<file path="src/rtl/axis_batch_cmd_parser.sv">
// AXI-Stream command front end for the BRAM batch FSM: header decode, instruction/done handshake, status beat.
// Optional macro PARSER_WATCHDOG_EN adds an EXEC timeout that reports status code 3.
module axis_batch_cmd_parser #(
  parameter logic [7:0]  HEADER_MAGIC   = 8'hC0,
  parameter int unsigned TIMEOUT_CYCLES = 65535
) (
  input  logic        aclk,
  input  logic        aresetn,
  input  logic [31:0] s_axis_tdata,
  input  logic        s_axis_tvalid,
  output logic        s_axis_tready,
  input  logic        s_axis_tlast,
  output logic [31:0] payload_tdata,
  output logic        payload_tvalid,
  input  logic        payload_tready,
  output logic        payload_tlast,
  output logic [7:0]  Instruction_code,
  output logic [4:0]  wr_bram_start,
  output logic [4:0]  wr_bram_end,
  output logic [2:0]  rd_bram_start,
  output logic [2:0]  rd_bram_end,
  output logic [15:0] wr_addr_start,
  output logic [15:0] wr_addr_count,
  output logic [15:0] rd_addr_start,
  output logic [15:0] rd_addr_count,
  input  logic        batch_write_done,
  input  logic        batch_read_done,
  output logic [31:0] m_status_tdata,
  output logic        m_status_tvalid,
  input  logic        m_status_tready,
  output logic        m_status_tlast,
  output logic        busy
);
  typedef enum logic [2:0] {HDR0, HDR1, HDR2, EXEC, DRAIN, STATUS} state_t;

  state_t      state;
  logic        hdr_ready;
  logic [7:0]  op_field;
  logic [15:0] w0_low;
  logic [31:0] w1;
  logic [3:0]  code;
  logic [15:0] count;
  logic [15:0] count_next;
  logic        pass;
  logic        hs;
  logic        pay_hs;
  logic        done;
  logic        magic_ok;
  logic        op_ok;

  if (TIMEOUT_CYCLES == 0) begin : g_timeout_guard
  end

  // Header stages accept via a registered ready; EXEC write/duplex is a pure passthrough.
  assign pass           = (state == EXEC) && (op_field == 8'h01 || op_field == 8'h03);
  assign s_axis_tready  = hdr_ready | (pass & payload_tready);
  assign payload_tvalid = pass & s_axis_tvalid;
  assign payload_tdata  = pass ? s_axis_tdata : 32'h0;
  assign payload_tlast  = pass & s_axis_tlast;
  assign m_status_tlast = m_status_tvalid;
  assign busy           = (state != HDR0);

  assign hs         = s_axis_tvalid & s_axis_tready;
  assign pay_hs     = payload_tvalid & payload_tready;
  assign count_next = (pay_hs && count != 16'hFFFF) ? count + 16'd1 : count;
  assign magic_ok   = (s_axis_tdata[31:24] == HEADER_MAGIC);
  assign op_ok      = (s_axis_tdata[23:16] == 8'h01) || (s_axis_tdata[23:16] == 8'h02) ||
                      (s_axis_tdata[23:16] == 8'h03);

  always_comb begin
    done = 1'b0;
    case (op_field)
      8'h01:   done = batch_write_done;
      8'h02:   done = batch_read_done;
      8'h03:   done = batch_write_done & batch_read_done;
      default: done = 1'b0;
    endcase
  end

`ifdef PARSER_WATCHDOG_EN
  logic [31:0] wd_cnt;
  logic        tlast_seen;
  logic        tlast_now;
  logic        wd_fire;
  assign tlast_now = tlast_seen | (pay_hs & s_axis_tlast);
  assign wd_fire   = (wd_cnt == 32'(TIMEOUT_CYCLES - 1));
`endif

  function automatic logic [31:0] status_word(input logic [3:0] c, input logic [7:0] op,
                                              input logic [15:0] cnt);
    return {4'hA, c, op, cnt};
  endfunction

  always_ff @(posedge aclk or negedge aresetn) begin
    if (!aresetn) begin
      state            <= HDR0;
      hdr_ready        <= 1'b0;
      op_field         <= 8'h00;
      w0_low           <= 16'h0;
      w1               <= 32'h0;
      code             <= 4'h0;
      count            <= 16'h0;
      Instruction_code <= 8'h00;
      wr_bram_start    <= 5'd0;
      wr_bram_end      <= 5'd0;
      rd_bram_start    <= 3'd0;
      rd_bram_end      <= 3'd0;
      wr_addr_start    <= 16'h0;
      wr_addr_count    <= 16'h0;
      rd_addr_start    <= 16'h0;
      rd_addr_count    <= 16'h0;
      m_status_tdata   <= 32'h0;
      m_status_tvalid  <= 1'b0;
`ifdef PARSER_WATCHDOG_EN
      wd_cnt           <= 32'h0;
      tlast_seen       <= 1'b0;
`endif
    end else begin
      count <= count_next;
      case (state)
        HDR0: begin
          hdr_ready <= 1'b1;
          if (hs) begin
            op_field <= s_axis_tdata[23:16];
            w0_low   <= s_axis_tdata[15:0];
            if (!magic_ok || !op_ok) begin
              code <= magic_ok ? 4'd2 : 4'd1;
              if (s_axis_tlast) begin
                state           <= STATUS;
                hdr_ready       <= 1'b0;
                m_status_tvalid <= 1'b1;
                m_status_tdata  <= status_word(magic_ok ? 4'd2 : 4'd1, s_axis_tdata[23:16], count);
              end else begin
                state <= DRAIN;
              end
            end else if (s_axis_tlast) begin
              code            <= 4'd4;
              state           <= STATUS;
              hdr_ready       <= 1'b0;
              m_status_tvalid <= 1'b1;
              m_status_tdata  <= status_word(4'd4, s_axis_tdata[23:16], count);
            end else begin
              state <= HDR1;
            end
          end
        end
        HDR1: begin
          if (hs) begin
            w1 <= s_axis_tdata;
            if (s_axis_tlast) begin
              code            <= 4'd4;
              state           <= STATUS;
              hdr_ready       <= 1'b0;
              m_status_tvalid <= 1'b1;
              m_status_tdata  <= status_word(4'd4, op_field, count);
            end else begin
              state <= HDR2;
            end
          end
        end
        HDR2: begin
          if (hs) begin
            wr_bram_start    <= w0_low[15:11];
            wr_bram_end      <= w0_low[10:6];
            rd_bram_start    <= w0_low[5:3];
            rd_bram_end      <= w0_low[2:0];
            wr_addr_start    <= w1[31:16];
            wr_addr_count    <= w1[15:0];
            rd_addr_start    <= s_axis_tdata[31:16];
            rd_addr_count    <= s_axis_tdata[15:0];
            Instruction_code <= op_field;
            code             <= 4'd0;
            hdr_ready        <= 1'b0;
            state            <= EXEC;
`ifdef PARSER_WATCHDOG_EN
            wd_cnt           <= 32'h0;
            tlast_seen       <= 1'b0;
`endif
          end
        end
        EXEC: begin
          // Dropping the code on the done edge keeps the batch FSM from relaunching in its IDLE.
          if (done) begin
            Instruction_code <= 8'h00;
            state            <= STATUS;
            m_status_tvalid  <= 1'b1;
            m_status_tdata   <= status_word(code, op_field, count_next);
          end
`ifdef PARSER_WATCHDOG_EN
          else if (wd_fire) begin
            Instruction_code <= 8'h00;
            code             <= 4'd3;
            if (pass && !tlast_now) begin
              state     <= DRAIN;
              hdr_ready <= 1'b1;
            end else begin
              state           <= STATUS;
              m_status_tvalid <= 1'b1;
              m_status_tdata  <= status_word(4'd3, op_field, count_next);
            end
          end else begin
            wd_cnt     <= wd_cnt + 32'd1;
            tlast_seen <= tlast_now;
          end
`endif
        end
        DRAIN: begin
          if (hs && s_axis_tlast) begin
            state           <= STATUS;
            hdr_ready       <= 1'b0;
            m_status_tvalid <= 1'b1;
            m_status_tdata  <= status_word(code, op_field, count);
          end
        end
        STATUS: begin
          if (m_status_tready) begin
            m_status_tvalid <= 1'b0;
            m_status_tdata  <= 32'h0;
            count           <= 16'h0;
            hdr_ready       <= 1'b1;
            state           <= HDR0;
          end
        end
        default: state <= HDR0;
      endcase
    end
  end
endmodule

</file>
<file path="config.mk">
export PLATFORM = asap7
export DESIGN_NAME = axis_batch_cmd_parser
export DESIGN_NICKNAME = d
export VERILOG_FILES = /design/src/rtl/axis_batch_cmd_parser.sv
export SDC_FILE = /design/constraint.sdc
export NUM_CORES = 1
export LEC_CHECK = 0
export BUFFER_PORTS_ARGS = -buffer_cell BUFx2_ASAP7_75t_R
export CAP_MARGIN = 20
export CORE_MARGIN = 1
export CORE_UTILIZATION = 50
export CORNER = TC
export DETAILED_ROUTE_END_ITERATION = 10
export GPL_ROUTABILITY_DRIVEN = 1
export GPL_TIMING_DRIVEN = 0
export PLACE_DENSITY = 0.83
export SKIP_LAST_GASP = 1
export SLEW_MARGIN = 30
export SYNTH_ARGS = -nofsm -noshare
export SYNTH_HDL_FRONTEND = slang
export SYNTH_SLANG_ARGS = --single-unit
</file>
<file path="constraint.sdc">
# times in ps, capacitances in fF
create_clock -name aclk -period 760 [get_ports aclk]
set_clock_uncertainty 20 [all_clocks]
set_input_delay 38 -clock aclk [delete_from_list [all_inputs] [get_ports aclk]]
set_output_delay 38 -clock aclk [all_outputs]
set_load 2 [all_outputs]
</file>
==> reports/results.tsv, run 1 <==
metric	value	unit
post-synthesis xor/xnor area fraction	0.2199	%
Vias	11960	
starting density of the core	51.22	%
Sink Count	198	
drt drc	0	
Hold Violations, Final	0	
pre-CTS setup slack	376.0	ps
minimum clock period	478.2	ps
worst-skew pair later-pin latency	89	ps
Seq/Total Area, Yosys	51.46	%
slew margin rel.	34.39	%
final setup TNS	0	ps
synth-to-layout area growth	28.57	%
routing usage on M3	25.46	%
worst path required time	702	ps
Core ar.	284.7	um^2
unrepaired setup endpoints after global routing	no	
Leakage Power	139.7	nW
mapped cell area	145.9	um^2
FP Rows	62	
first-pass GRT wire length	5845	um
P_sw	0.0005637	W
Startpoint Class	flip-flop	
CTS tree	done	
Pre-Repair DR Iteration Count	4	
prevailing post-synth register cell	DFFASRHQNx1	
fillers	1330	
top-count cell post-synth	DFFASRHQNx1	
I/O pins	198	
largest family of logic cells by synthesized area	compound AO/OA/AOI/OAI gates	
setup bufs post-CTS	0	
CP arrival	420	ps
post-synthesis adder-cell area fraction	0	%
Compound-Gate Fraction of Synth Area	20.33	%
GPL Wtd Cong	0.5907	
Netlist cell types	39	
power share of the clock group	17.4	%
M4 Track Usage GR	5.091	%
DIE AREA	364.0	um^2
crit path capture type	output pin	
clk buf depth	2	
Tcrit/Tclk final	62.92	%
Post-Layout Cell Count	1667	
internal power	0.0008578	W
Antenna Cells	0	
CTS HTree Levels	4	
Synth Warn #	1	
design area	187.5	um^2
critical path type	reg2out	
Post-Syn Area per Cell	0.1429	um^2
Via-to-Cell Ratio	7.173	
Logic pwr share	44.4	%
Worst Path Max Fanout	10	
Clock Pin Slew Worst Setup and Hold Paths	22	ps
Synth Register Bits	198	
Synth top cells by count	DFFASRHQNx1, INVx1, AND3x1	
CTS root buffer	BUFx4	
DP Area	173.8	um^2
M2 Use GR	28.16	%
worst slew pin tran	209.9	ps
DP Wirelength	2754	um
share of cells above drive strength 1	33.51	%
fin. max-slew vios	0	
Overflow after GRT	0	
status	completed	
Hold WS	3.347	ps
area share of the largest cell type after synthesis	51.46	%
Fmax	2091	MHz
post-synthesis simple-gate area fraction	18.26	%
Synth area leaders	DFFASRHQNx1, AND3x1, AO21x1	
Reg area	75.06	um^2
die height	19.08	um
post-route antenna net violation count	0	
PortBufs	195	
Hold Crit Class	in2reg	
ys async rst share	100.0	%
GR peak layer	M2	
Pwr Density	7581	mW/mm^2
DR WL/cell	2.323	um
gr usage total	12.75	%
Net Sw Frac	39.65	%
# nets final	1570	
CTS Buf Count	17	
Final WS setup	281.8	ps
vias in the first global route	10810	
Post-Syn Instances	1021	
placed cell count	1541	
worst vdd ir	2.676	mV
Iter 0 DRT Violations	325	
largest net degree at the start of global routing	63	
Post-Route WL	3872	um
final setup fails	0	
area occupied by multi-input gates	56.61	um^2
MaxCap Viol Count	0	
post-synth top area cell	DFFASRHQNx1	
Die X	19.08	um
sequential power share	38.2	%
## power by group through the flow
stage	Combinational [W]	Sequential [W]	Clock (W)
5_1_grt	0.000655	0.000550	0.000256
3_3_place_gp	0.000588	0.000550	0
4_1_cts	0.000624	0.000543	0.000248
2_1_floorplan	0.000439	0.000537	0
6_report	0.000631	0.000543	0.000248
3_5_place_dp	0.000598	0.000551	0
## cell usage in the layout (no fill, tap or decap), types with 9 or more instances in the layout
master,netlist,layout
BUFx3,19,19
INVx1,186,186
OR4x1,10,10
AND3x1,139,139
NOR2x1,12,12
OR2x2,12,12
AND2x2,49,49
NAND2x1,22,22
DFFASRHQNx1,198,198
OR3x1,13,13
AO32x1,14,14
OA211x2,9,9
BUFx2,56,344
BUFx10,0,16
OA21x2,28,28
TIEHIx1,1,198
OAI22x1,11,11
OR5x1,16,16
AOI21x1,75,75
AO21x1,103,103
## metrics by stage
stage                     utilization [%]  total power, W
after floorplan                         -       0.0009753
after global placement              60.53        0.001138
after detailed placement            61.02        0.001148
after CTS                           65.76        0.001414
after global routing                65.86        0.001462
final                               65.86        0.001422
## registers in the layout, summed over array words and instances (netlist names), 4 cells and up
signal and flops:
code 4, wr_addr_count 16, rd_addr_count 16, m_status_tdata 29
wr_addr_start 16, count 16, rd_addr_start 16, w0_low 16
wr_bram_end 5, Instruction_code 8, wr_bram_start 5, op_field 8
w1 32
## routing by layer
metal	up-vias	wire (um)
M4	196	686
M6	0	0
M5	0	184
M2	6326	1134
M1	4212	-
M3	1224	1867
M7	-	0
## kinds of logic after synthesis
group	count (synthesis)
xor gates and xnor gates	2
other	2
and+or+nand+nor	288
DFF	198
buffers and inverters	263
AOI/OAI and AO/OA	268
## cell type report
cell class | count | share of cell area (%)
flip-flops and latches | 198 | 40.02
clock inverters | 15 | 1.889
plain buffers | 77 | 3.180
tie cells | 200 | 4.665
repair buffers | 292 | 11.99
well taps | 124 | 1.928
multi-input cells | 558 | 30.19
clock buffers | 17 | 1.796
inverters | 186 | 4.338
## final timing paths
| path | slack [ps] | cells past startpoint | startpoint | to |
|---|---|---|---|---|
| max | 282 | 6 | op_field[7] | payload_tdata[30] |
| min | 3 | 5 | s_axis_tdata[24] | w1[24] |
| max reg2reg | 343 | 9 | op_field[7] | rd_addr_count[11] |
| min reg2reg | 37 | 1 | m_status_tdata[27] | m_status_tdata[27] |
| max in group asynchronous | 543 | 6 | aresetn | wr_addr_count[4] |
| min in group asynchronous | 4 | 4 | aresetn | m_status_tdata[2] |
## critical path: stages (launching register included)
cell and delay (ps):
DFFASRHQNx1 82, AND4x2 59, AND5x2 49, BUFx2 40, BUFx2 44, AND2x2 31
BUFx2 22
## what timing repair did
item                                   4_1_cts  5_1_grt
resized for setup                            0        0
endpoints found under the hold margin      236        4
hold buffers                                90        4
(Power assumes the default switching activity.)
==> inputs of run 2 (changes only) <==
clock period = 440 ps   (was 760 ps; I/O delays follow)
==> run 2 against run 1 <==
Effect of this change: sequential power rose by 72%; utilization rose by 1.3 points; first-iteration DRC count rose by 4.6%; global-route usage rose by 0.31 points; flip-flop and latch count did not move; worst setup slack got worse by 260 ps; sequential share of layout area fell by 0.79 points; critical path type unchanged; critical endpoint is now payload_tdata[28].
==> reports/results.tsv, run 2 (same netlist as run 1, synthesis figures left out) <==
metric	value	unit	change
status	completed		
first-pass GRT wire length	5994	um	+2.5%
drt drc	0		unchanged
FP Rows	62		unchanged
Fmax	2384	MHz	
largest net degree at the start of global routing	63		unchanged
Worst Setup SP	op_field[7]		
worst slew pin tran	211.9	ps	+1.915 ps
worst-skew pair later-pin latency	89	ps	about the same
minimum clock period	419.4	ps	
Hold Violations, Final	0		unchanged
Logic pwr share	45.3	%	+0.9 points
DP Area	173.8	um^2	unchanged
Overflow after GRT	0		unchanged
Tcrit/Tclk final	95.32	%	
Worst Path Max Fanout	10		unchanged
CTS HTree Levels	4		unchanged
sequential power share	37.5	%	-0.7 points
vias in the first global route	11130		+2.9%
synth-to-layout area growth	31.15	%	
Vias	12400		+3.7%
post-route antenna net violation count	0		unchanged
Core ar.	284.7	um^2	unchanged
Leakage Power	144.0	nW	+3.1%
Pre-Repair DR Iteration Count	4		unchanged
worst path required time	398	ps	-304 ps
# nets final	1620		+3.2%
Sink Count	198		unchanged
GPL Wtd Cong	0.5907		unchanged
critical path type	reg2out		
DP Wirelength	2754	um	unchanged
slew margin rel.	33.80	%	-0.60 points
Biggest register	w1		
highest-count cells in the layout ignoring fill and taps	BUFx2, DFFASRHQNx1, TIEHIx1		
starting density of the core	51.22	%	unchanged
internal power	0.001503	W	+75%
fin. max-slew vios	0		unchanged
DR WL/cell	2.317	um	-0.23%
Iter 0 DRT Violations	340		+4.6%
gr usage total	13.06	%	+0.31 points
Pwr Density	13010	mW/mm^2	+72%
worst vdd ir	4.647	mV	+74%
Die X	19.08	um	unchanged
I/O pins	198		unchanged
clk buf depth	2		unchanged
Largest regs	w1: 32 flops, m_status_tdata: 29 flops		
Via-to-Cell Ratio	7.220		+0.64%
Antenna Cells	0		unchanged
MaxCap Viol Count	0		unchanged
design area	191.3	um^2	+2.0%
power share of the clock group	17.2	%	-0.2 points
die height	19.08	um	unchanged
CTS Buf Count	17		unchanged
Startpoint Class	flip-flop		
max FFs per register	32		unchanged
most common cell after layout, fill and taps aside	BUFx2		
Hold Crit Class	in2async		
Post-Route WL	3979	um	+2.8%
CTS root buffer	BUFx4		
unrepaired setup endpoints after global routing	no		
reg2reg start	op_field[2]		
crit path capture type	output pin		
DIE AREA	364.0	um^2	unchanged
final setup fails	0		unchanged
CP arrival	377	ps	-43 ps
CTS tree	done		
share of cells above drive strength 1	35.59	%	+2.1 points
P_sw	0.0009850	W	+75%
final setup TNS	0	ps	unchanged
Net Sw Frac	39.59	%	-0.060 points
Clock Pin Slew Worst Setup and Hold Paths	21	ps	about the same
PortBufs	195		unchanged
## run 2: area by class of cell
class,instances,area [um^2]
plain buffers,77,6.007
flip-flops and latches,198,75.06
clock buffers,17,3.368
multi-input cells,558,56.61
repair buffers,342,26.20
clock inverters,15,3.543
fillers,1285,93.46
tie cells,200,8.748
inverters,186,8.136
well taps,124,3.616
## run 2: metrics by stage
stage / utilization, % / worst slack [ps] / power, W / std cells / hold slack (ps)
2_1_floorplan: - / 91.00 / 0.001684 / 1219 / -19.16
3_3_place_gp: 60.53 / 45.52 / 0.001966 / 1538 / 34.79
3_5_place_dp: 61.02 / 56.01 / 0.001984 / 1541 / 7.500
4_1_cts: 67.09 / 1.895 / 0.002466 / 1714 / 0.8872
5_1_grt: 67.18 / 7.096 / 0.002556 / 1717 / 0.5412
6_report: 67.18 / 20.57 / 0.002488 / 1717 / 1.867
## run 2: routing by layer
metal	global-route usage [%]	up-vias	wire, um
M2	29.16	6600	1173
M4	4.508	203	673
M6	0	0	0
M3	26.27	1281	1931
M7	0	-	0
M1	-	4312	-
M5	4.329	0	201
## run 2: critical path: stages, from the launching register on
cell	delay, ps
DFFASRHQNx1	67
AND4x2	52
AND5x2	48
BUFx3	32
BUFx3	34
AND2x2	27
BUFx2	21
## run 2: worst paths after layout
path / to / slack, ps / cells after the start
max in group asynchronous: wr_addr_count[4] / 219 / 7
worst max-delay path: payload_tdata[28] / 21 / 6
min in group aclk: rd_addr_start[3] / 3 / 5
worst max register to register: rd_addr_count[11] / 38 / 10
worst min-delay path: m_status_tdata[2] / 2 / 5
worst min register to register: Instruction_code[4] / 37 / 1
## run 2: timing repair
action	CTS	global route
pin swaps	0	0
gates resized for setup	2	1
setup buffers	3	2
setup endpoints to repair	30	30
hold buffers	138	1
hold endpoints to repair	288	2
## run 2: power by group through the flow
| stage | Clock, W | Sequential (W) | Combinational (W) |
|---|---|---|---|
| after detailed placement | 0 | 0.000951 | 0.00103 |
| final | 0.000428 | 0.000934 | 0.00113 |
| after CTS | 0.000428 | 0.000933 | 0.00111 |
| after global routing | 0.000442 | 0.000945 | 0.00117 |
| after global placement | 0 | 0.000950 | 0.00102 |
| after floorplan | 0 | 0.000927 | 0.000758 |
